File: src/rtl/tank_input_pkg.sv
// Shared constants and types for the PS/2 keyboard front end of the tank controls.
package tank_input_pkg;

    localparam logic [7:0] PS2_PREFIX_EXT = 8'hE0;
    localparam logic [7:0] PS2_PREFIX_BRK = 8'hF0;

    localparam int KEY_NUM_DEFAULT = 10;
    localparam logic [79:0] KEY_CODES_DEFAULT = 80'h5A_4B_3B_42_43_29_23_1C_1B_1D;

    // Player 1 on WSAD + space, player 2 on IKJL + enter.
    localparam int KEY_UP1    = 0;
    localparam int KEY_DOWN1  = 1;
    localparam int KEY_LEFT1  = 2;
    localparam int KEY_RIGHT1 = 3;
    localparam int KEY_FIRE1  = 4;
    localparam int KEY_UP2    = 5;
    localparam int KEY_DOWN2  = 6;
    localparam int KEY_LEFT2  = 7;
    localparam int KEY_RIGHT2 = 8;
    localparam int KEY_FIRE2  = 9;

    typedef enum logic [1:0] {
        RX_IDLE,
        RX_DATA,
        RX_PARITY,
        RX_STOP
    } rx_state_t;

    typedef struct packed {
        logic [7:0] code;
        logic       brk;
        logic       ext;
    } scan_evt_t;

endpackage

File: src/rtl/ps2_rx_frame.sv
// PS/2 byte receiver: pin synchronisers, kclk glitch filter, 11-bit framing FSM
// and inter-edge timeout. byte_valid/err are single-cycle strobes on the deciding edge.
module ps2_rx_frame
    import tank_input_pkg::*;
#(
    parameter int FILTER_LEN     = 8,
    parameter int TIMEOUT_CYCLES = 50000
) (
    input  logic       clk_50m,
    input  logic       rst,
    input  logic       kclk,
    input  logic       kdata,
    output logic       byte_valid,
    output logic [7:0] rx_byte,
    output logic       err
);

    localparam int FW = $clog2(FILTER_LEN + 1);
    localparam int TW = $clog2(TIMEOUT_CYCLES + 1);

    logic [1:0]    kclk_sync, kdata_sync;
    logic          kclk_f;
    logic [FW-1:0] filt_cnt;
    logic          filt_hit, fall, kd, tout;

    rx_state_t     state, state_n;
    logic [7:0]    shift;
    logic [2:0]    bit_cnt;
    logic          parity_bit;
    logic [TW-1:0] tout_cnt;

    assign kd       = kdata_sync[1];
    assign filt_hit = (kclk_sync[1] != kclk_f) && (filt_cnt == FW'(FILTER_LEN - 1));
    assign fall     = filt_hit && kclk_f;
    assign tout     = (state != RX_IDLE) && !fall && (tout_cnt == TW'(TIMEOUT_CYCLES - 1));
    assign rx_byte  = shift;

    always_ff @(posedge clk_50m) begin
        if (rst) begin
            kclk_sync  <= 2'b11;
            kdata_sync <= 2'b11;
        end else begin
            kclk_sync  <= {kclk_sync[0], kclk};
            kdata_sync <= {kdata_sync[0], kdata};
        end
    end

    // Any cycle where the synchronised level agrees with the filtered one restarts the run.
    always_ff @(posedge clk_50m) begin
        if (rst) begin
            kclk_f   <= 1'b1;
            filt_cnt <= '0;
        end else if (kclk_sync[1] != kclk_f) begin
            if (filt_hit) begin
                kclk_f   <= kclk_sync[1];
                filt_cnt <= '0;
            end else begin
                filt_cnt <= filt_cnt + 1'b1;
            end
        end else begin
            filt_cnt <= '0;
        end
    end

    always_ff @(posedge clk_50m) begin
        if (rst) begin
            state      <= RX_IDLE;
            shift      <= '0;
            bit_cnt    <= '0;
            parity_bit <= 1'b0;
            tout_cnt   <= '0;
        end else begin
            state <= state_n;
            if (state == RX_IDLE || fall)
                tout_cnt <= '0;
            else
                tout_cnt <= tout_cnt + 1'b1;
            if (fall) begin
                case (state)
                    RX_IDLE:   bit_cnt <= '0;
                    RX_DATA: begin
                        shift   <= {kd, shift[7:1]};
                        bit_cnt <= bit_cnt + 1'b1;
                    end
                    RX_PARITY: parity_bit <= kd;
                    default:   ;
                endcase
            end
        end
    end

    always_comb begin
        state_n    = state;
        byte_valid = 1'b0;
        err        = 1'b0;
        case (state)
            RX_IDLE:
                if (fall) begin
                    if (!kd) state_n = RX_DATA;
                    else     err     = 1'b1;
                end
            RX_DATA:
                if (fall && bit_cnt == 3'd7) state_n = RX_PARITY;
            RX_PARITY:
                if (fall) state_n = RX_STOP;
            RX_STOP:
                if (fall) begin
                    state_n = RX_IDLE;
                    if (kd && (^{shift, parity_bit})) byte_valid = 1'b1;
                    else                              err        = 1'b1;
                end
            default: state_n = RX_IDLE;
        endcase
        if (tout) begin
            state_n = RX_IDLE;
            err     = 1'b1;
        end
    end

endmodule

File: src/rtl/ps2_key_matrix.sv
// PS/2 keyboard front end: E0/F0 prefix decode over ps2_rx_frame bytes and an
// independent held/released bit per mapped key.
module ps2_key_matrix
    import tank_input_pkg::*;
#(
    parameter int                      NUM_KEYS       = KEY_NUM_DEFAULT,
    parameter logic [NUM_KEYS*8-1:0]   KEY_CODES      = KEY_CODES_DEFAULT,
    parameter logic [NUM_KEYS-1:0]     KEY_EXT        = '0,
    parameter int                      FILTER_LEN     = 8,
    parameter int                      TIMEOUT_CYCLES = 50000
) (
    input  logic                clk_50m,
    input  logic                rst,
    input  logic                kclk,
    input  logic                kdata,
    output logic [NUM_KEYS-1:0] key_state,
    output logic [NUM_KEYS-1:0] key_press,
    output logic                scan_valid,
    output logic [7:0]          scan_code,
    output logic                scan_break,
    output logic                scan_ext,
    output logic                frame_err
);

    logic       byte_valid, rx_err;
    logic [7:0] rx_byte;
    logic       is_ext, is_brk, code_strobe;
    logic       ext_pending, brk_pending;
    scan_evt_t  scan_q;

    ps2_rx_frame #(
        .FILTER_LEN     (FILTER_LEN),
        .TIMEOUT_CYCLES (TIMEOUT_CYCLES)
    ) u_rx (
        .clk_50m    (clk_50m),
        .rst        (rst),
        .kclk       (kclk),
        .kdata      (kdata),
        .byte_valid (byte_valid),
        .rx_byte    (rx_byte),
        .err        (rx_err)
    );

    assign is_ext      = (rx_byte == PS2_PREFIX_EXT);
    assign is_brk      = (rx_byte == PS2_PREFIX_BRK);
    assign code_strobe = byte_valid && !is_ext && !is_brk;

    assign scan_code  = scan_q.code;
    assign scan_break = scan_q.brk;
    assign scan_ext   = scan_q.ext;

    always_ff @(posedge clk_50m) begin
        if (rst) begin
            ext_pending <= 1'b0;
            brk_pending <= 1'b0;
            scan_valid  <= 1'b0;
            scan_q      <= '0;
            frame_err   <= 1'b0;
        end else begin
            scan_valid <= 1'b0;
            frame_err  <= rx_err;
            if (rx_err) begin
                ext_pending <= 1'b0;
                brk_pending <= 1'b0;
            end else if (byte_valid) begin
                if (is_ext) begin
                    ext_pending <= 1'b1;
                end else if (is_brk) begin
                    brk_pending <= 1'b1;
                end else begin
                    scan_valid  <= 1'b1;
                    scan_q      <= '{code: rx_byte, brk: brk_pending, ext: ext_pending};
                    ext_pending <= 1'b0;
                    brk_pending <= 1'b0;
                end
            end
        end
    end

    // Every key compares against the byte on its own, so duplicate codes update together.
    for (genvar i = 0; i < NUM_KEYS; i++) begin : g_key
        logic hit;
        assign hit = code_strobe && (rx_byte == KEY_CODES[8*i +: 8]) &&
                     (KEY_EXT[i] == ext_pending);

        always_ff @(posedge clk_50m) begin
            if (rst) begin
                key_state[i] <= 1'b0;
                key_press[i] <= 1'b0;
            end else begin
                key_press[i] <= hit && !brk_pending && !key_state[i];
                if (hit) key_state[i] <= !brk_pending;
            end
        end
    end

endmodule

File: config.mk
export PLATFORM = ihp-sg13g2
export DESIGN_NAME = ps2_key_matrix
export DESIGN_NICKNAME = d
export VERILOG_FILES = /design/src/rtl/tank_input_pkg.sv /design/src/rtl/ps2_rx_frame.sv /design/src/rtl/ps2_key_matrix.sv
export SDC_FILE = /design/constraint.sdc
export NUM_CORES = 1
export LEC_CHECK = 0
export BUFFER_PORTS_ARGS = -buffer_cell sg13g2_buf_2
export CORE_UTILIZATION = 30
export CTS_CLUSTER_DIAMETER = 50
export CTS_CLUSTER_SIZE = 6
export DETAILED_ROUTE_END_ITERATION = 16
export GPL_TIMING_DRIVEN = 0
export PLACE_DENSITY = 0.49
export SLEW_MARGIN = 20
export SYNTH_ARGS = -nofsm -noshare
export SYNTH_HDL_FRONTEND = slang
export SYNTH_SLANG_ARGS = --single-unit
File: constraint.sdc
create_clock -name clk_50m -period 1.7 [get_ports clk_50m]
set_input_delay 0.085 -clock clk_50m [delete_from_list [all_inputs] [get_ports clk_50m]]
set_output_delay 0.085 -clock clk_50m [all_outputs]
set_load 0.01 [all_outputs]
File: ihp-sg13g2_excerpts/config.mk
# From ihp-sg13g2/config.mk (excerpt)
# The design's config.mk overrides what is set with ?=.
export DONT_USE_CELLS += \
sg13g2_lgcp_1 \
sg13g2_sighold \
sg13g2_slgcp_1 \
sg13g2_dfrbp_2
export CORE_MARGIN ?= 17.5
export PLACE_DENSITY ?= 0.65
export MIN_ROUTING_LAYER    ?= Metal2
export MAX_ROUTING_LAYER    ?= Metal5
File: ihp-sg13g2_excerpts/tech.lef
# From ihp-sg13g2/lef/sg13g2_tech.lef (excerpt)
LAYER Metal2
  TYPE ROUTING ;
  DIRECTION VERTICAL ;
  PITCH 0.48 ;
  WIDTH 0.20 ;
END Metal2
LAYER Metal3
  TYPE ROUTING ;
  DIRECTION HORIZONTAL ;
  PITCH 0.42 ;
  WIDTH 0.20 ;
END Metal3
LAYER Metal4
  TYPE ROUTING ;
  DIRECTION VERTICAL ;
  PITCH 0.48 ;
  WIDTH 0.20 ;
END Metal4
LAYER Metal5
  TYPE ROUTING ;
  DIRECTION HORIZONTAL ;
  PITCH 0.42 ;
  WIDTH 0.20 ;
END Metal5
# From ihp-sg13g2/lef/sg13g2_stdcell.lef (excerpt)
SITE CoreSite
  CLASS CORE ;
  SIZE 0.48 BY 3.78 ;
END CoreSite
File: ihp-sg13g2_excerpts/setRC.tcl
# From ihp-sg13g2/setRC.tcl (excerpt)
# Resistance in kohm and capacitance in pF, per um of wire. Final timing uses extracted values instead.
set_layer_rc -layer Metal2 -resistance 2.53519E-03 -capacitance 1.69121E-04
set_layer_rc -layer Metal3 -resistance 1.54329E-03 -capacitance 1.82832E-04
set_layer_rc -layer Metal4 -resistance 6.31424E-04 -capacitance 1.66454E-04
set_layer_rc -layer Metal5 -resistance 6.84051E-04 -capacitance 8.57431E-05
set_wire_rc -signal -resistance 2.07259E-03 -capacitance 1.73072E-04
set_wire_rc -clock -resistance 2.48603E-03 -capacitance 1.44812E-04
File: ihp-sg13g2_excerpts/cells.lib
/* Parts of the Liberty data used for synthesis and timing (excerpt, values as in the source). It
   holds, for a selection of cell families, the type with the most instances after synthesis of the
   first run. It also covers part of the worst setup path after synthesis of the first run. Delay
   tables are given for some arcs of that path. Further tables are examples, with their first few
   index points only. Everything else is left out. */
/* ihp-sg13g2/lib/sg13g2_stdcell_typ_1p20V_25C.lib */
library (sg13g2_stdcell_typ_1p20V_25C) {
  delay_model : table_lookup;
  capacitive_load_unit (1,pf);
  leakage_power_unit : "1pW";
  time_unit : "1ns";
  voltage_unit : "1V";
  input_threshold_pct_fall : 50;
  input_threshold_pct_rise : 50;
  nom_temperature : 25;
  nom_voltage : 1.2;
  output_threshold_pct_fall : 50;
  output_threshold_pct_rise : 50;
  slew_lower_threshold_pct_fall : 20;
  slew_lower_threshold_pct_rise : 20;
  slew_upper_threshold_pct_fall : 80;
  slew_upper_threshold_pct_rise : 80;
  operating_conditions (sg13g2_stdcell_typ_1p20V_25C) {
    process : 1;
    temperature : 25;
    voltage : 1.2;
  }
  power_lut_template (POWER_7x7ds1) {
    variable_1 : input_transition_time;
    variable_2 : total_output_net_capacitance;
  }
  lu_table_template (TIMING_DELAY_7x7ds1) {
    variable_1 : input_net_transition;
    variable_2 : total_output_net_capacitance;
  }
  power_lut_template (passive_POWER_7x1ds1) {
    variable_1 : input_transition_time;
  }
  cell (sg13g2_a21oi_1) {
    area : 9.072;
    cell_leakage_power : 114.477;
    pin (Y) {
      direction : "output";
      function : "!((A1*A2)+B1)";
      max_capacitance : 0.3;
    }
    pin (A1) {
      direction : "input";
      capacitance : 0.00301392;
    }
    pin (A2) {
      direction : "input";
      capacitance : 0.00304949;
    }
    pin (B1) {
      direction : "input";
      capacitance : 0.00287829;
    }
  }
  cell (sg13g2_and3_1) {
    area : 12.7008;
    pin (X) {
      direction : "output";
      function : "(A*B*C)";
      max_capacitance : 0.3;
      timing () {
        related_pin : "B";
        timing_sense : positive_unate;
        timing_type : combinational;
        cell_rise (TIMING_DELAY_7x7ds1) {
          index_1 ("0.0186, 0.0966, 0.174, 0.3294, 0.6408, 1.263, 2.5074");
          index_2 ("0.001, 0.0234, 0.039, 0.0648, 0.108, 0.18, 0.3");
          values ( \
            "0.0991048, 0.174572, 0.218677, 0.290269, 0.409874, 0.608918, 0.940411", \
            "0.129781, 0.205969, 0.250111, 0.321909, 0.441341, 0.640349, 0.971786", \
            "0.152556, 0.230409, 0.27465, 0.346648, 0.466386, 0.665333, 0.997062", \
            "0.186527, 0.267492, 0.311633, 0.383739, 0.503387, 0.701837, 1.03332", \
            "0.234867, 0.322889, 0.367178, 0.438386, 0.558913, 0.758174, 1.09012", \
            "0.300565, 0.402416, 0.448567, 0.520572, 0.640538, 0.838875, 1.17102", \
            "0.391261, 0.51569, 0.567002, 0.641074, 0.761564, 0.960369, 1.2917" \
          );
        }
      }
    }
    pin (A) {
      direction : "input";
      capacitance : 0.00253572;
    }
    pin (B) {
      direction : "input";
      capacitance : 0.00251441;
    }
    pin (C) {
      direction : "input";
      capacitance : 0.00252248;
    }
  }
  cell (sg13g2_dfrbpq_1) {
    area : 48.9888;
    cell_leakage_power : 510.516;
    pin (Q) {
      direction : "output";
      function : "IQ";
      max_capacitance : 0.3;
    }
    pin (CLK) {
      direction : "input";
      capacitance : 0.00276968;
      internal_power () {
        rise_power (passive_POWER_7x1ds1) {
          index_1 ("0.0186, 0.0966, 0.174");
          values ( \
            "0.0110468, 0.0106605, 0.0106869" \
          );
        }
      }
    }
    pin (D) {
      direction : "input";
      capacitance : 0.00141962;
    }
    pin (RESET_B) {
      direction : "input";
      capacitance : 0.00508666;
    }
    ff (IQ,IQN) {
      clear : "RESET_B'";
      clocked_on : "CLK";
      next_state : "D";
    }
  }
  cell (sg13g2_mux2_2) {
    area : 19.9584;
    pin (X) {
      direction : "output";
      function : "(!S*A0)+(S*A1)";
      max_capacitance : 0.6;
      timing () {
        related_pin : "A1";
        timing_sense : positive_unate;
        timing_type : combinational;
        cell_rise (TIMING_DELAY_7x7ds1) {
          index_1 ("0.0186, 0.0966, 0.174, 0.3294, 0.6408, 1.263, 2.5074");
          index_2 ("0.001, 0.0468, 0.078, 0.1296, 0.216, 0.36, 0.6");
          values ( \
            "0.0843377, 0.16754, 0.211775, 0.283649, 0.40349, 0.602932, 0.935083", \
            "0.120523, 0.205087, 0.24939, 0.321278, 0.441184, 0.640608, 0.972725", \
            "0.146316, 0.233833, 0.278277, 0.350322, 0.470109, 0.669583, 1.00252", \
            "0.183788, 0.277485, 0.322087, 0.393781, 0.513864, 0.713195, 1.04567", \
            "0.23547, 0.342214, 0.387084, 0.459445, 0.578984, 0.778433, 1.1104", \
            "0.306741, 0.430994, 0.479458, 0.552198, 0.670938, 0.869606, 1.20215", \
            "0.393769, 0.545916, 0.600439, 0.675748, 0.79607, 0.993623, 1.32538" \
          );
        }
      }
    }
    pin (A0) {
      direction : "input";
      capacitance : 0.00277208;
    }
    pin (A1) {
      direction : "input";
      capacitance : 0.00287527;
    }
    pin (S) {
      direction : "input";
      capacitance : 0.00504218;
    }
  }
  cell (sg13g2_nand2_1) {
    area : 7.2576;
    cell_leakage_power : 81.2456;
    pin (Y) {
      direction : "output";
      function : "!(A*B)";
      max_capacitance : 0.3;
      internal_power () {
        related_pin : "B";
        rise_power (POWER_7x7ds1) {
          index_1 ("0.0186, 0.0966");
          index_2 ("0.001, 0.0234");
          values ( \
            "0.00191815, 0.00206323", \
            "0.00176814, 0.00192937" \
          );
        }
      }
    }
    pin (A) {
      direction : "input";
      capacitance : 0.00288593;
    }
    pin (B) {
      direction : "input";
      capacitance : 0.00297812;
    }
  }
  cell (sg13g2_nor2_1) {
    area : 7.2576;
    cell_leakage_power : 82.9235;
    pin (Y) {
      direction : "output";
      function : "!(A+B)";
      max_capacitance : 0.3;
    }
    pin (A) {
      direction : "input";
      capacitance : 0.00304068;
    }
    pin (B) {
      direction : "input";
      capacitance : 0.00291906;
    }
  }
  cell (sg13g2_nor4_2) {
    area : 21.7728;
    pin (Y) {
      direction : "output";
      function : "!(A+B+C+D)";
      max_capacitance : 0.6;
      timing () {
        related_pin : "B";
        timing_sense : negative_unate;
        timing_type : combinational;
        cell_rise (TIMING_DELAY_7x7ds1) {
          index_1 ("0.0186, 0.0966, 0.174, 0.3294, 0.6408, 1.263, 2.5074");
          index_2 ("0.001, 0.0468, 0.078, 0.1296, 0.216, 0.36, 0.6");
          values ( \
            "0.106402, 0.381209, 0.565723, 0.870422, 1.38039, 2.23012, 3.64633", \
            "0.131772, 0.407908, 0.592791, 0.898184, 1.40872, 2.25888, 3.6756", \
            "0.148284, 0.429142, 0.614416, 0.91995, 1.43094, 2.28123, 3.69725", \
            "0.171035, 0.469407, 0.655678, 0.961455, 1.47611, 2.32276, 3.73989", \
            "0.198486, 0.541047, 0.735455, 1.04524, 1.55715, 2.40812, 3.82583", \
            "0.229612, 0.652975, 0.869757, 1.19948, 1.724, 2.5772, 3.99471", \
            "0.283305, 0.82364, 1.08197, 1.45514, 2.02385, 2.90841, 4.33699" \
          );
        }
      }
    }
    pin (A) {
      direction : "input";
      capacitance : 0.00575888;
    }
    pin (B) {
      direction : "input";
      capacitance : 0.00571716;
    }
    pin (C) {
      direction : "input";
      capacitance : 0.00567206;
    }
    pin (D) {
      direction : "input";
      capacitance : 0.00553397;
    }
  }
}
==> Yosys cells after proc, flatten, opt, wreduce, memory -nomap -nowiden <==
Index checks and enable logic that the tools add are counted.
{ "word_totals": {"reg_bits": 73, "wordCells": 170} }
{ "classes": {"addsub": 3, "eq_ne": 25, "mux": 20, "bitwise_logic": 6, "reduce_logical": 80} }
{ "op_table": {"columns": ["cell", "n"], "rows": [
  ["logical AND 1 bit", 48],
  ["equality test 8 x 7 -> 1 bit, second input constant", 4],
  ["equality test 8 x 5 -> 1 bit, second input constant", 3],
  ["equality test 8 x 6 -> 1 bit, second input constant", 3],
  ["adder 16 x 1 -> 16 bit, second input constant", 1],
  ["equality test 16 bit, second input constant", 1],
  ["equality test 8 bit, second input constant", 2],
  ["logical NOT 1 bit", 14],
  ["2-to-1 mux 1 bit", 12],
  ["AND reduction 2 bit", 6],
  ["2-to-1 mux 2 bit", 5],
  ["XOR reduction 9 bit", 1],
  ["inequality test 2 x 1 -> 1 bit, second input constant", 4],
  ["case mux 2 bit (4 select lines)", 1],
  ["NOT 1 bit", 6],
  ["case mux 3 bit (2 select lines)", 1],
  ["OR reduction 2 bit", 3],
  ["AND reduction 5 bit", 1],
  ["adder 4 x 1 -> 4 bit, second input constant", 1],
  ["equality test 2 bit, second input constant", 2],
  ["equality test 4 x 3 -> 1 bit, second input constant", 1],
  ["inequality test 2 bit, second input constant", 2],
  ["AND reduction 4 bit", 1],
  ["nonzero test 2 bit", 2],
  ["9 further kinds", 9]
]} }

==> Depth between registers and ports, before layout <==
Gate-level depths: netlist of the first run.
{ "depth": {"word_depth": 11, "ltp_mapped": 9, "mapped_depth_nobuf": 6} }

==> Hierarchy <==
A second synthesis of the first run with hierarchy kept.
{ "unflattened": {"hier_cells": 353, "area_unflattened_um2": 6432.0} }
{ "modules_own_cells": {"columns": ["module", "n_inst", "cells_per_inst", "area_each_um2", "seq_area_each_um2"], "rows": [
  ["ps2_rx_frame", 1, 198, 3474.6, 1910.6],
  ["ps2_key_matrix", 1, 155, 2957.5, 1665.6]
]} }

==> Least setup slack after synthesis of the first run <==
Ideal clock, no wire load.
{ "synth_timing": {"kind": "flip-flop to flip-flop", "start": "register u_rx.filt_cnt[0]", "end": "register key_press[2]", "setup_time_ps": 140, "t_arrival_ps": 1294, "required_time_ps": 1560, "setup_slack_ps": 266, "path_stages_with_launch": 9, "path_buffers": 2, "path_cell_list": "dfrbpq_1 -> nand3_1 -> nor4_2 -> and3_1 -> mux2_2 -> buf_8 -> buf_16 -> nand2_2 -> nor4_2"} }
{ "synth_between": {"elab_chain_cells": 11} }
{ "synth_lines": {"columns": ["item", "line_no", "text"], "rows": [
  ["from (decl)", "ps2_rx_frame.sv:23", "logic [FW-1:0] filt_cnt;"],
  ["from (signal assigned)", "ps2_rx_frame.sv:58", "filt_cnt <= filt_cnt + 1'b1;"],
  ["equality test 4 x 3 -> 1 bit", "ps2_rx_frame.sv:33", "assign filt_hit = (kclk_sync[1] != kclk_f) && (filt_cnt == FW'(FILTER_LEN - 1));"],
  ["logical AND 1 bit", "ps2_rx_frame.sv:33", null],
  ["logical AND 1 bit", "ps2_rx_frame.sv:34", "assign fall = filt_hit && kclk_f;"],
  ["2-to-1 mux 1 bit", "ps2_rx_frame.sv:107", "if (fall) begin"],
  ["2-to-1 mux 1 bit", "ps2_rx_frame.sv:96", "case (state)"],
  ["logical AND 1 bit (2 in series)", "ps2_key_matrix.sv:46", "assign code_strobe = byte_valid && !is_ext && !is_brk;"],
  ["logical AND 1 bit (2 in series)", "ps2_key_matrix.sv:83", "assign hit = code_strobe && (rx_byte == KEY_CODES[8*i +: 8]) &&"],
  ["logical AND 1 bit (2 in series)", "ps2_key_matrix.sv:91", "key_press[i] <= hit && !brk_pending && !key_state[i];"],
  ["to (signal, indexed assignment)", "ps2_key_matrix.sv:91", null],
  ["to (decl)", "ps2_key_matrix.sv:17", "output logic [NUM_KEYS-1:0] key_press,"]
]} }
No other way between the ends.
A chain may end at the register's enable or synchronous reset.

==> Final worst setup path of the first run <==
{ "layout_timing": {"start": "register u_rx.shift[6], in the netlist u_rx.rx_byte[6]", "end": "register key_press[2]"} }
{ "layout_between": {"elab_chain_cells": 11} }
{ "layout_lines": {"columns": ["item", "line_no", "text"], "rows": [
  ["from (decl)", "ps2_rx_frame.sv:27", "logic [7:0] shift;"],
  ["from (signal assigned)", "ps2_rx_frame.sv:82", "shift <= {kd, shift[7:1]};"],
  ["XOR reduction 9 bit", "ps2_rx_frame.sv:109", "if (kd && (^{shift, parity_bit})) byte_valid = 1'b1;"],
  ["logical AND 1 bit", "ps2_rx_frame.sv:109", null],
  ["2-to-1 mux 1 bit", "ps2_rx_frame.sv:109", null],
  ["2-to-1 mux 1 bit", "ps2_rx_frame.sv:107", null],
  ["2-to-1 mux 1 bit", "ps2_rx_frame.sv:96", null],
  ["logical AND 1 bit (2 in series)", "ps2_key_matrix.sv:46", null],
  ["logical AND 1 bit * (2 in series)", "ps2_key_matrix.sv:83", null],
  ["logical AND 1 bit * (2 in series)", "ps2_key_matrix.sv:91", null]
]} }
Every way passes the cells marked *; elsewhere a longest branch is shown, timed or not.

==> The excerpt's cells in the synthesized netlist of the first run <==
{ "synth_cell_usage": {"columns": ["cell_type", "n", "total_area_um2"], "rows": [
  ["dfrbpq_1", 73, 3576.2],
  ["nand2_1", 45, 326.6],
  ["nor2_1", 37, 268.5],
  ["a21oi_1", 28, 254.0],
  ["nor4_2", 5, 108.9],
  ["and3_1", 5, 63.5],
  ["mux2_2", 1, 20.0],
  ["other types (26)", 175, 1896.0],
  ["all cells", 369, 6513.7]
]} }

==> Cell delays on the worst setup path before layout of the first run <==
Ideal clock, no wire load.
{ "synth_launch": {"kind": "flip-flop to flip-flop", "launch_clock_arrival_ns": 0.0000} }
{ "synth_arcs": {"columns": ["cell_type", "pins", "edge_in_out", "input_transition_ns", "load_pF", "arc_delay_ns", "t_out_ns"], "rows": [
  ["dfrbpq_1", "CLK to Q", "rise to rise", 0.0000, 0.0143, 0.1861, 0.1861],
  ["nand3_1", "B to Y", "rise to fall", 0.0683, 0.0170, 0.1702, 0.3563],
  ["nor4_2", "B to Y", "fall to rise", 0.1630, 0.0204, 0.2647, 0.6209],
  ["and3_1", "B to X", "rise to rise", 0.2349, 0.0029, 0.1726, 0.7936],
  ["mux2_2", "A1 to X", "rise to rise", 0.0366, 0.0087, 0.1068, 0.9003],
  ["buf_8", "A to X", "rise to rise", 0.0403, 0.0287, 0.0773, 0.9776],
  ["buf_16", "A to X", "rise to rise", 0.0287, 0.0301, 0.0666, 1.0442],
  ["nand2_2", "B to Y", "rise to fall", 0.0220, 0.0348, 0.1086, 1.1528],
  ["nor4_2", "B to Y", "fall to rise", 0.1300, 0.0014, 0.1414, 1.2942]
]} }
{ "synth_capture": {"t_arrival_ns": 1.2942, "required_time_ns": 1.5604, "setup_slack_ns": 0.2662} }

==> results.toml, run 1 <==
[finish]
layout_common_cells = "73 x dfrbpq_1, 73 x tiehi, 48 x buf_2"
num_antenna_cells = 0
syn_to_final_growth_pct = 30.6
drive_gt1_frac = 0.159
final_area_sq_mm = 0.00850
nNetsFinal = 532
final_cells = 533

[setup_path]
start_kind = "flop"
crit_family = "buffers and inverters"
path_class = "reg -> reg"
worst-path-buf-inv = 6
critPathMaxStageDelay_ns = 0.17
path_cells = "buf_2 -> buf_2 -> xnor2_1 -> xnor2_1 -> nor4_2 -> mux2_2 -> buf_8 -> buf_16 -> buf_8 -> nand2_2 -> buf_4 -> nor4_2"
ff2ff_path_depth = 12
r2r-start = "u_rx.rx_byte[6]"
critPathLaunch = "u_rx.rx_byte[6]"
r2r_setup_slack_ns = 0.08
r2r-end = "key_press[2]"
cp-end-kind = "flop"
crit_fanout = 8
cp_slowest_cell = "dfrbpq_1"
setup.worst_path.end = "key_press[2]"
cp_data_required_time_ns = 1.84
path_depth = 12
cp_data_arrival_time_ns = 1.77

[detailed_routing]
vias_per_cell = 5.26
drc = 0
firstDrtPassIters = 4
num_vias = 2804
drtIter0Drc = 98
routedWlPerCell_um = 22.0
postRouteAntennaNets = 0
totalWireLength_um = 11700

[global_route]
grt-ovfl-total = 0
first_global_vias = 2965
track_usage = 0.0515
grt_max_degree = 17
antenna_found_initial = 0
grt_pass1_wl_um = 19100

[yosys]
syn_area_sq_mm = 0.00651
synthCells = 369
ys.flop_type = "dfrbpq_1"
yosys.cell_types.count = 33
avgSynthCellArea_sq_um = 17.7
yosys_warnings = 1
ys_ff_latch = 73
seq_area_frac_synth = 0.549

[placed_design]
dpl.hpwl_um = 8670
place_area_sq_mm = 0.00746
port_buffers = 34
gp_congestion = 0.461
dpl_worst_slack_ns = -0.367
dp_cells = 491

[floorplan]
core_region_area_sq_mm = 0.0211
die-width_um = 182
die_y_um = 182
placementRows = 38
tapCellCount = 0
die_area_sq_mm = 0.0333
boundaryPins = 36
start_util = 0.309

[min_path]
hold_depth = 3
hold_class = "in -> reg"

[clock_tree]
cts_root_buffer = "buf_8"
numCtsBuffers = 17
clkTransAtPathRegs_ns = 0.03
cts_sinks = 73
clock_path_buffers = 2
worstSkewPairLatency_ns = 0.30
htreeDepth = 4
cts_tree = "done"

[sta]
min_period_ns = 1.62
finalCritPeriodShare = 0.955
drv_slew = 0
drv_fanout = 1
clock_skew_ns = 0.00540
setup_slack_ns = 0.0768
final-setup-viol-count = 0
worst_pin_slew_ns = 0.289
timing.fmax_ghz = 0.616
slew_headroom = 0.885
hold_violations = 0

[power_and_ir_drop]
p_leak_nw = 828
ir_drop_v = 0.00520
p_per_area_mw_per_mm2 = 515

[job]
drv_cap = 0

[run_status]
violations = "fanout limit"
status = "finished with violations"
kinds of logic after synthesis:
logic type	count (synthesis)	synth area share
muxes	12	0.0337
other	1	0.00111
buffers and inverters	28	0.0393
DFF	73	0.549
and+or+nand+nor	195	0.270
xor gates and xnor gates	24	0.0535
AOI/OAI and AO/OA	36	0.0529
registers in the layout, summed over array words and instances (netlist names):
register / count
brk_pending: 1
ext_pending: 1
frame_err: 1
key_press: 10
key_state: 10
scan_break: 1
scan_code: 8
scan_ext: 1
scan_valid: 1
u_rx.bit_cnt: 3
u_rx.filt_cnt: 4
u_rx.kclk_f: 1
u_rx.kclk_sync: 2
u_rx.kdata_sync: 2
u_rx.parity_bit: 1
u_rx.rx_byte: 8
u_rx.state: 2
u_rx.tout_cnt: 16
what timing repair did:
item                                   in CTS  in global routing
setup buffers                              12                  5
gates resized for setup                     8                 12
setup endpoints to repair                  34                 37
hold buffers                                2                  0
endpoints found under the hold margin       2                  0
pin swaps                                   6                  7
cell type report:
type	instances	area, sq um
inverters	9	49.0
fillers	1330	12600
clock buffers	17	749
tie cells	73	530
clock inverters	7	38.1
plain buffers	19	207
repair buffers	68	662
flip-flops and latches	73	3580
multi-input cells	267	2690
worst min path at each step:
stage	start	endpoint	slack, ns
2_1_floorplan	kclk	u_rx.kclk_sync[0]	0.19
3_3_place_gp	kclk	u_rx.kclk_sync[0]	0.25
3_5_place_dp	kclk	u_rx.kclk_sync[0]	0.25
4_1_cts	rst	u_rx.filt_cnt[3]	0.15
5_1_grt	rst	u_rx.filt_cnt[0]	0.19
6_report	rst	u_rx.filt_cnt[3]	0.15
per-stage QoR:
| step | hold slack (ns) | power [W] | TNS, ns | utilization |
|---|---|---|---|---|
| floorplan | 0.190 | 0.00237 | 0 | - |
| global placement | 0.251 | 0.00238 | -0.00189 | 0.348 |
| detailed placement | 0.251 | 0.00238 | -6.18 | 0.354 |
| CTS | 0.149 | 0.00443 | 0 | 0.398 |
| global route | 0.187 | 0.00452 | -0.00875 | 0.403 |
| finish | 0.153 | 0.00438 | 0 | 0.403 |
worst register-to-register path, stage by stage (launching register included):
cell      delay (ns)
dfrbpq_1        0.17
buf_2           0.08
buf_2           0.12
xnor2_1         0.12
xnor2_1         0.15
nor4_2          0.16
mux2_2          0.15
buf_8           0.08
buf_16          0.07
buf_8           0.07
nand2_2         0.07
buf_4           0.10
nor4_2          0.14
Yosys cell counts, drive strengths merged, types with 4 or more instances:
cell | instances | share of area
and2 | 6 | 0.0084
nor3 | 14 | 0.019
nor2b | 19 | 0.026
or2 | 6 | 0.0084
nor4 | 9 | 0.023
nand2b | 16 | 0.022
inv | 9 | 0.0075
o21ai | 4 | 0.0056
a21oi | 28 | 0.039
nor2 | 39 | 0.045
mux2 | 12 | 0.034
xnor2 | 15 | 0.033
and3 | 5 | 0.0097
xor2 | 9 | 0.020
buf | 19 | 0.032
dfrbpq | 73 | 0.55
nand2 | 46 | 0.052
nand3 | 18 | 0.025
nand4 | 11 | 0.018
layer usage:
| layer | share of wire | global-route usage | routed length, um | vias up |
|---|---|---|---|---|
| Metal1 | - | - | - | 1551 |
| Metal2 | 0.54 | 0.129 | 6390 | 1228 |
| Metal3 | 0.45 | 0.0823 | 5230 | 25 |
| Metal4 | 0.010 | 0 | 121 | 0 |
| Metal5 | 0 | 0 | 0 | - |
where the power goes:
part	switching [W]	internal, W
clock network	0.000594	0.00142
logic	0.0000353	0.0000108
registers	0.00000183	0.00232
Power figures use the tool's default switching activity.
==> inputs of run 2 (changes only) <==
- CELL_PAD_IN_SITES_DETAIL_PLACEMENT: not set -> 0
- CELL_PAD_IN_SITES_GLOBAL_PLACEMENT: not set -> 1
- GPL_TIMING_DRIVEN: 0 -> not set
- PLACE_DENSITY: 0.49 -> 0.57
- SETUP_SLACK_MARGIN: not set -> 0.4
==> run 2 against run 1 <==
The flow still finishes with violations (fanout limit). Fmax rose by 17%. Count of clock-buffer cells in the layout unchanged. Critical path depth shrank 2. Hold slack worse by 0.14 ns. Register-to-register slack improved by 0.24 ns. Critical path type unchanged. Critical endpoint unchanged.
==> results.toml, run 2 (synthesized netlist as in run 1, its figures left out) <==
[clock_tree]
numCtsBuffers = 17
cts_root_buffer = "buf_8"
worstSkewPairLatency_ns = 0.30
clock_path_buffers = 2
clkTransAtPathRegs_ns = 0.03
cts_sinks = 73
htreeDepth = 4
cts_tree = "done"

[sta]
drv_fanout = 1
clock_skew_ns = 0.00576
min_period_ns = 1.39
tns_ns = 0
hold_violations = 0
worst_pin_slew_ns = 0.236
drv_slew = 0
timing.fmax_ghz = 0.722
slew_headroom = 0.906
finalCritPeriodShare = 0.815
final-setup-viol-count = 0
rsz0062_at_grt = "true"
whs_ns = 0.0110

[finish]
layout_common_cells = "73 x tiehi, 63 x dfrbpq_1, 46 x buf_2"
syn_to_final_growth_pct = 35.1
final_common_cell = "tiehi"
largest_reg_flops = 16
nNetsFinal = 545
regMostFlops = "u_rx.tout_cnt"
drive_gt1_frac = 0.225
n_fill_cell = 1320
num_antenna_cells = 0
top_regs = "u_rx.tout_cnt: 16 flops, key_press: 10 flops, key_state: 10 flops"

[setup_path]
cp_data_arrival_time_ns = 1.54
crit_fanout = 4
ff2ff_path_depth = 10
cp_data_required_time_ns = 1.86
start_kind = "flop"
cp-end-kind = "flop"
path_class = "reg -> reg"

[global_route]
grt_pass1_wl_um = 18900
first_global_vias = 3033
grt_max_degree = 17
antenna_found_initial = 0
track_usage = 0.0500
grt-ovfl-total = 0

[power_and_ir_drop]
p_per_area_mw_per_mm2 = 497
p_leak_nw = 811
ir_drop_v = 0.0257

[detailed_routing]
postRouteAntennaNets = 0
vias_per_cell = 5.16
drc = 0
firstDrtPassIters = 4
totalWireLength_um = 11600
routedWlPerCell_um = 21.3
num_vias = 2815
drtIter0Drc = 106

[placed_design]
dpl.hpwl_um = 8560
gp_congestion = 0.453
port_buffers = 35

[min_path]
hold_depth = 2
hold_class = "in -> reg"

[job]
drv_cap = 0

[floorplan]
tapCellCount = 0
placementRows = 38
die_y_um = 182
core_region_area_sq_mm = 0.0211
die-width_um = 182
start_util = 0.309
die_area_sq_mm = 0.0333
boundaryPins = 36

[run_status]
violations = "fanout limit"
status = "finished with violations"
## run 2: what timing repair did
action | in CTS | in global routing
hold endpoints to repair | 2 | 0
setup buffers | 26 | 10
hold buffers | 2 | 0
pin swaps | 16 | 16
gates resized for setup | 41 | 28
endpoints found under the setup margin | 57 | 61
## run 2: routing by layer
layer / global-route usage / share of wire / routed length (um) / vias up
Metal5: 0 / 0 / 0 / -
Metal4: 0 / 0.0061 / 71 / 0
Metal3: 0.0813 / 0.44 / 5090 / 17
Metal2: 0.123 / 0.56 / 6450 / 1215
Metal1: - / - / - / 1583
## run 2: path summary, 6_finish.rpt
path / from / endpoint / slack, ns
setup reg to reg: u_rx.filt_cnt[2] / key_press[2] / 0.31
setup / recovery: u_rx.filt_cnt[2] / key_press[2] / 0.31
hold reg to reg: key_state[4] / key_press[4] / 0.28
hold / removal: rst / frame_err / 0.01
## run 2: worst max-delay path, cell delays in order (launching register included)
cell and delay [ns]:
dfrbpq_2 0.18, nand3_1 0.12, buf_2 0.11, nor4_2 0.10
and3_1 0.15, mux2_2 0.14, buf_8 0.09, buf_8 0.07
nand2_2 0.09, buf_1 0.10, nor4_2 0.11
## run 2: cell type report
class	count	area (sq um)	area share
Sequential cell	73	3590	0.409
Multi-Input combinational cell	267	2840	0.323
Timing Repair Buffer	100	996	0.113
Clock buffer	17	749	0.0852
Tie cell	73	530	0.0602
Inverter	9	49.0	0.00557
Clock inverter	7	38.1	0.00433
## run 2: where the power goes
group          internal, W  switching, W   total, W
logic            0.0000126     0.0000361  0.0000488
registers          0.00232    0.00000142    0.00232
clock network      0.00142      0.000586    0.00200
## run 2: stage by stage
| stage | power, W | area [sq um] | cells | util | worst slack (ns) |
|---|---|---|---|---|---|
| 2_1_floorplan | 0.00237 | 7110 | 441 | - | 0.304 |
| 3_3_place_gp | 0.00238 | 7340 | 484 | 0.348 | 0.152 |
| 3_5_place_dp | 0.00238 | 7340 | 484 | 0.348 | 0.116 |
| 4_1_cts | 0.00442 | 8600 | 536 | 0.408 | 0.314 |
| 5_1_grt | 0.00451 | 8800 | 546 | 0.417 | 0.211 |
| 6_report | 0.00438 | 8800 | 546 | 0.417 | 0.315 |
==> inputs of run 3 (changes only) <==
- ABC_AREA: not set -> 1
- PLACE_DENSITY: 0.57 -> 0.58
- clock period: 1.7 -> 1.4 ns (I/O delays scaled with it)
==> run 3 against run 2 <==
Design area increased by 6.0%. Sequential power increased by 22%. The flow finishes with violations (fanout limit, setup timing). Die area decreased by 3.5%. Clock skew increased by 0.0012 ns. Area after synthesis decreased by 4.3%. Critical path type unchanged. Clock power increased by 27%.
==> results.toml, run 3 <==
[finish]
seq_area_sq_mm = 0.00359
top_regs = "u_rx.tout_cnt: 16 flops, key_press: 10 flops, key_state: 10 flops"
regMostFlops = "u_rx.tout_cnt"
nNetsFinal = 615
final_util = 0.465
multi_input_area_sq_mm = 0.00256
num_antenna_cells = 0
final_common_cell = "buf_1"
layout_common_cells = "92 x buf_1, 73 x tiehi, 63 x dfrbpq_1"
drive_gt1_frac = 0.284
largest_reg_flops = 16
syn_to_final_growth_pct = 49.7
final_area_sq_mm = 0.00933
n_fill_cell = 1208

[yosys]
netlist_top_cells_area = "dfrbpq_1 57%, nor3_1 6.0%, nand2_1 5.2%"
yosysMostFrequentCell = "dfrbpq_1"
synth_common_cells = "73 x dfrbpq_1, 47 x inv_1, 45 x nand2_1"
seq_area_frac_synth = 0.574
yosys_warnings = 1
ys.flop_type = "dfrbpq_1"
yosys.area.top_type_share = 0.574
synthCells = 383
syn_area_sq_mm = 0.00623
netlist.top_cell.by_area = "dfrbpq_1"
ys_ff_latch = 73
yosys.cell_types.count = 25
avgSynthCellArea_sq_um = 16.3

[sta]
timing.fmax_ghz = 0.662
setup_slack_ns = -0.111
hold_violations = 0
slew_headroom = 0.856
drv_fanout = 1
worst_pin_slew_ns = 0.362
min_period_ns = 1.51
clock_skew_ns = 0.00700
final-setup-viol-count = 31
tns_ns = -1.81
rsz0062_at_grt = "true"
drv_slew = 0
finalCritPeriodShare = 1.08

[placed_design]
place_area_sq_mm = 0.00753
dpl.hpwl_um = 8500
gp_congestion = 0.448
port_buffers = 35

[clock_tree]
numCtsBuffers = 17
cts_root_buffer = "buf_8"
cts_sinks = 73
cts_tree = "done"
clkTransAtPathRegs_ns = 0.03
clock_path_buffers = 2
worstSkewPairLatency_ns = 0.30
htreeDepth = 4

[setup_path]
crit_top_cell = "nand3_1"
crit_fanout = 7
cp_slowest_cell = "dfrbpq_2"
ff2ff_path_depth = 13
start_kind = "flop"
cp_data_required_time_ns = 1.56
critPathMaxStageDelay_ns = 0.21
r2r-start = "u_rx.rx_byte[1]"
cp-end-kind = "flop"
cp_data_arrival_time_ns = 1.68
r2r_setup_slack_ns = -0.11
path_cells = "inv_4 -> nand2_2 -> nand3_1 -> nand3_1 -> nand3_1 -> nand2_2 -> nand3_1 -> nor3_2 -> buf_2 -> buf_8 -> buf_2 -> nand3_1 -> nor3_2"
path_class = "reg -> reg"
crit_family = "simple AND/OR/NAND/NOR gates"
worst-path-buf-inv = 4
r2r-end = "key_press[8]"

[detailed_routing]
drtIter0Drc = 118
routedWlPerCell_um = 18.8
totalWireLength_um = 11700
firstDrtPassIters = 4
postRouteAntennaNets = 0
vias_per_cell = 4.93
num_vias = 3077
drc = 0

[min_path]
hold_class = "in -> reg"
hold_depth = 4
holdPathEnd = "u_rx.bit_cnt[2]"
hold_path.startpoint = "rst"

[floorplan]
core_region_area_sq_mm = 0.0201
die_y_um = 179
placementRows = 37
die-width_um = 179
die_area_sq_mm = 0.0321
boundaryPins = 36
tapCellCount = 0
start_util = 0.311

[power_and_ir_drop]
ir_drop_v = 0.00714
p_leak_nw = 726
p_per_area_mw_per_mm2 = 580

[job]
drv_cap = 0

[global_route]
first_global_vias = 3185
grt_max_degree = 17
antenna_found_initial = 0
track_usage = 0.0518
grt-ovfl-total = 0
grt_pass1_wl_um = 19000

[run_status]
status = "finished with violations"
violations = "fanout limit, setup timing"
==> run 3: layout make-up <==
cell class,instances,area share
inverters,49,0.0317
flip-flops and latches,73,0.385
clock inverters,7,0.00408
tie cells,73,0.0568
clock buffers,25,0.0865
repair buffers,150,0.161
multi-input cells,247,0.274
==> run 3: worst max-delay path by stage <==
stage / start / to / slack [ns] / cells after the start
floorplan: u_rx.rx_byte[4] / key_press[2] / 0.06 / 11
global placement: u_rx.rx_byte[7] / key_press[2] / -0.04 / 13
detailed placement: u_rx.rx_byte[7] / key_press[2] / -0.11 / 14
CTS: u_rx.rx_byte[4] / key_press[7] / -0.06 / 10
global route: u_rx.filt_cnt[0] / key_press[0] / -0.25 / 11
finish: u_rx.rx_byte[1] / key_press[8] / -0.11 / 13
==> run 3: power breakdown <==
part	total [W]	switching, W	internal, W
combinational	0.0000616	0.0000460	0.0000155
sequential	0.00282	0.00000144	0.00282
clock	0.00253	0.000744	0.00179
total	0.00541	0.000791	0.00462
==> run 3: repair_timing <==
action / in CTS / in global routing
hold buffers: 2 / 0
setup buffers: 28 / 18
gates cloned: 0 / 0
setup endpoints to repair: 64 / 65
pin swaps: 11 / 29
hold endpoints to repair: 2 / 0
gates resized for setup: 42 / 58
==> run 3: logic make-up (layout without fill, tap and decap cells) <==
group | Yosys count | count (layout) | share of synthesized area
AND/OR/NAND/NOR | 185 | 185 | 0.258
flip-flops | 73 | 73 | 0.574
buffers and inverters | 62 | 231 | 0.0707
AO/OA/AOI/OAI | 57 | 57 | 0.0847
XOR/XNOR | 5 | 5 | 0.0116
other | 1 | 73 | 0.00116
==> run 3: layer usage <==
metal   wire length, um  global-route usage
Metal2             6730               0.132
Metal3             4850              0.0807
Metal4              149                   0
Metal5                0                   0
==> run 3: metrics by stage <==
| stage | worst slack [ns] | instances | power (W) | hold slack [ns] |
|---|---|---|---|---|
| finish | -0.111 | 624 | 0.00541 | 0.102 |
| global route | -0.252 | 624 | 0.00558 | 0.123 |
| CTS | -0.0647 | 606 | 0.00548 | 0.0928 |
| detailed placement | -0.112 | 544 | 0.00290 | 0.233 |
| global placement | -0.0430 | 544 | 0.00290 | 0.230 |
| floorplan | 0.0567 | 455 | 0.00288 | 0.167 |
==> run 3: tightest hold or removal path, cell delays in order <==
cell and delay, ns:
buf_2 0.06, inv_1 0.12, o21ai_1 0.07, nor2_1 0.04
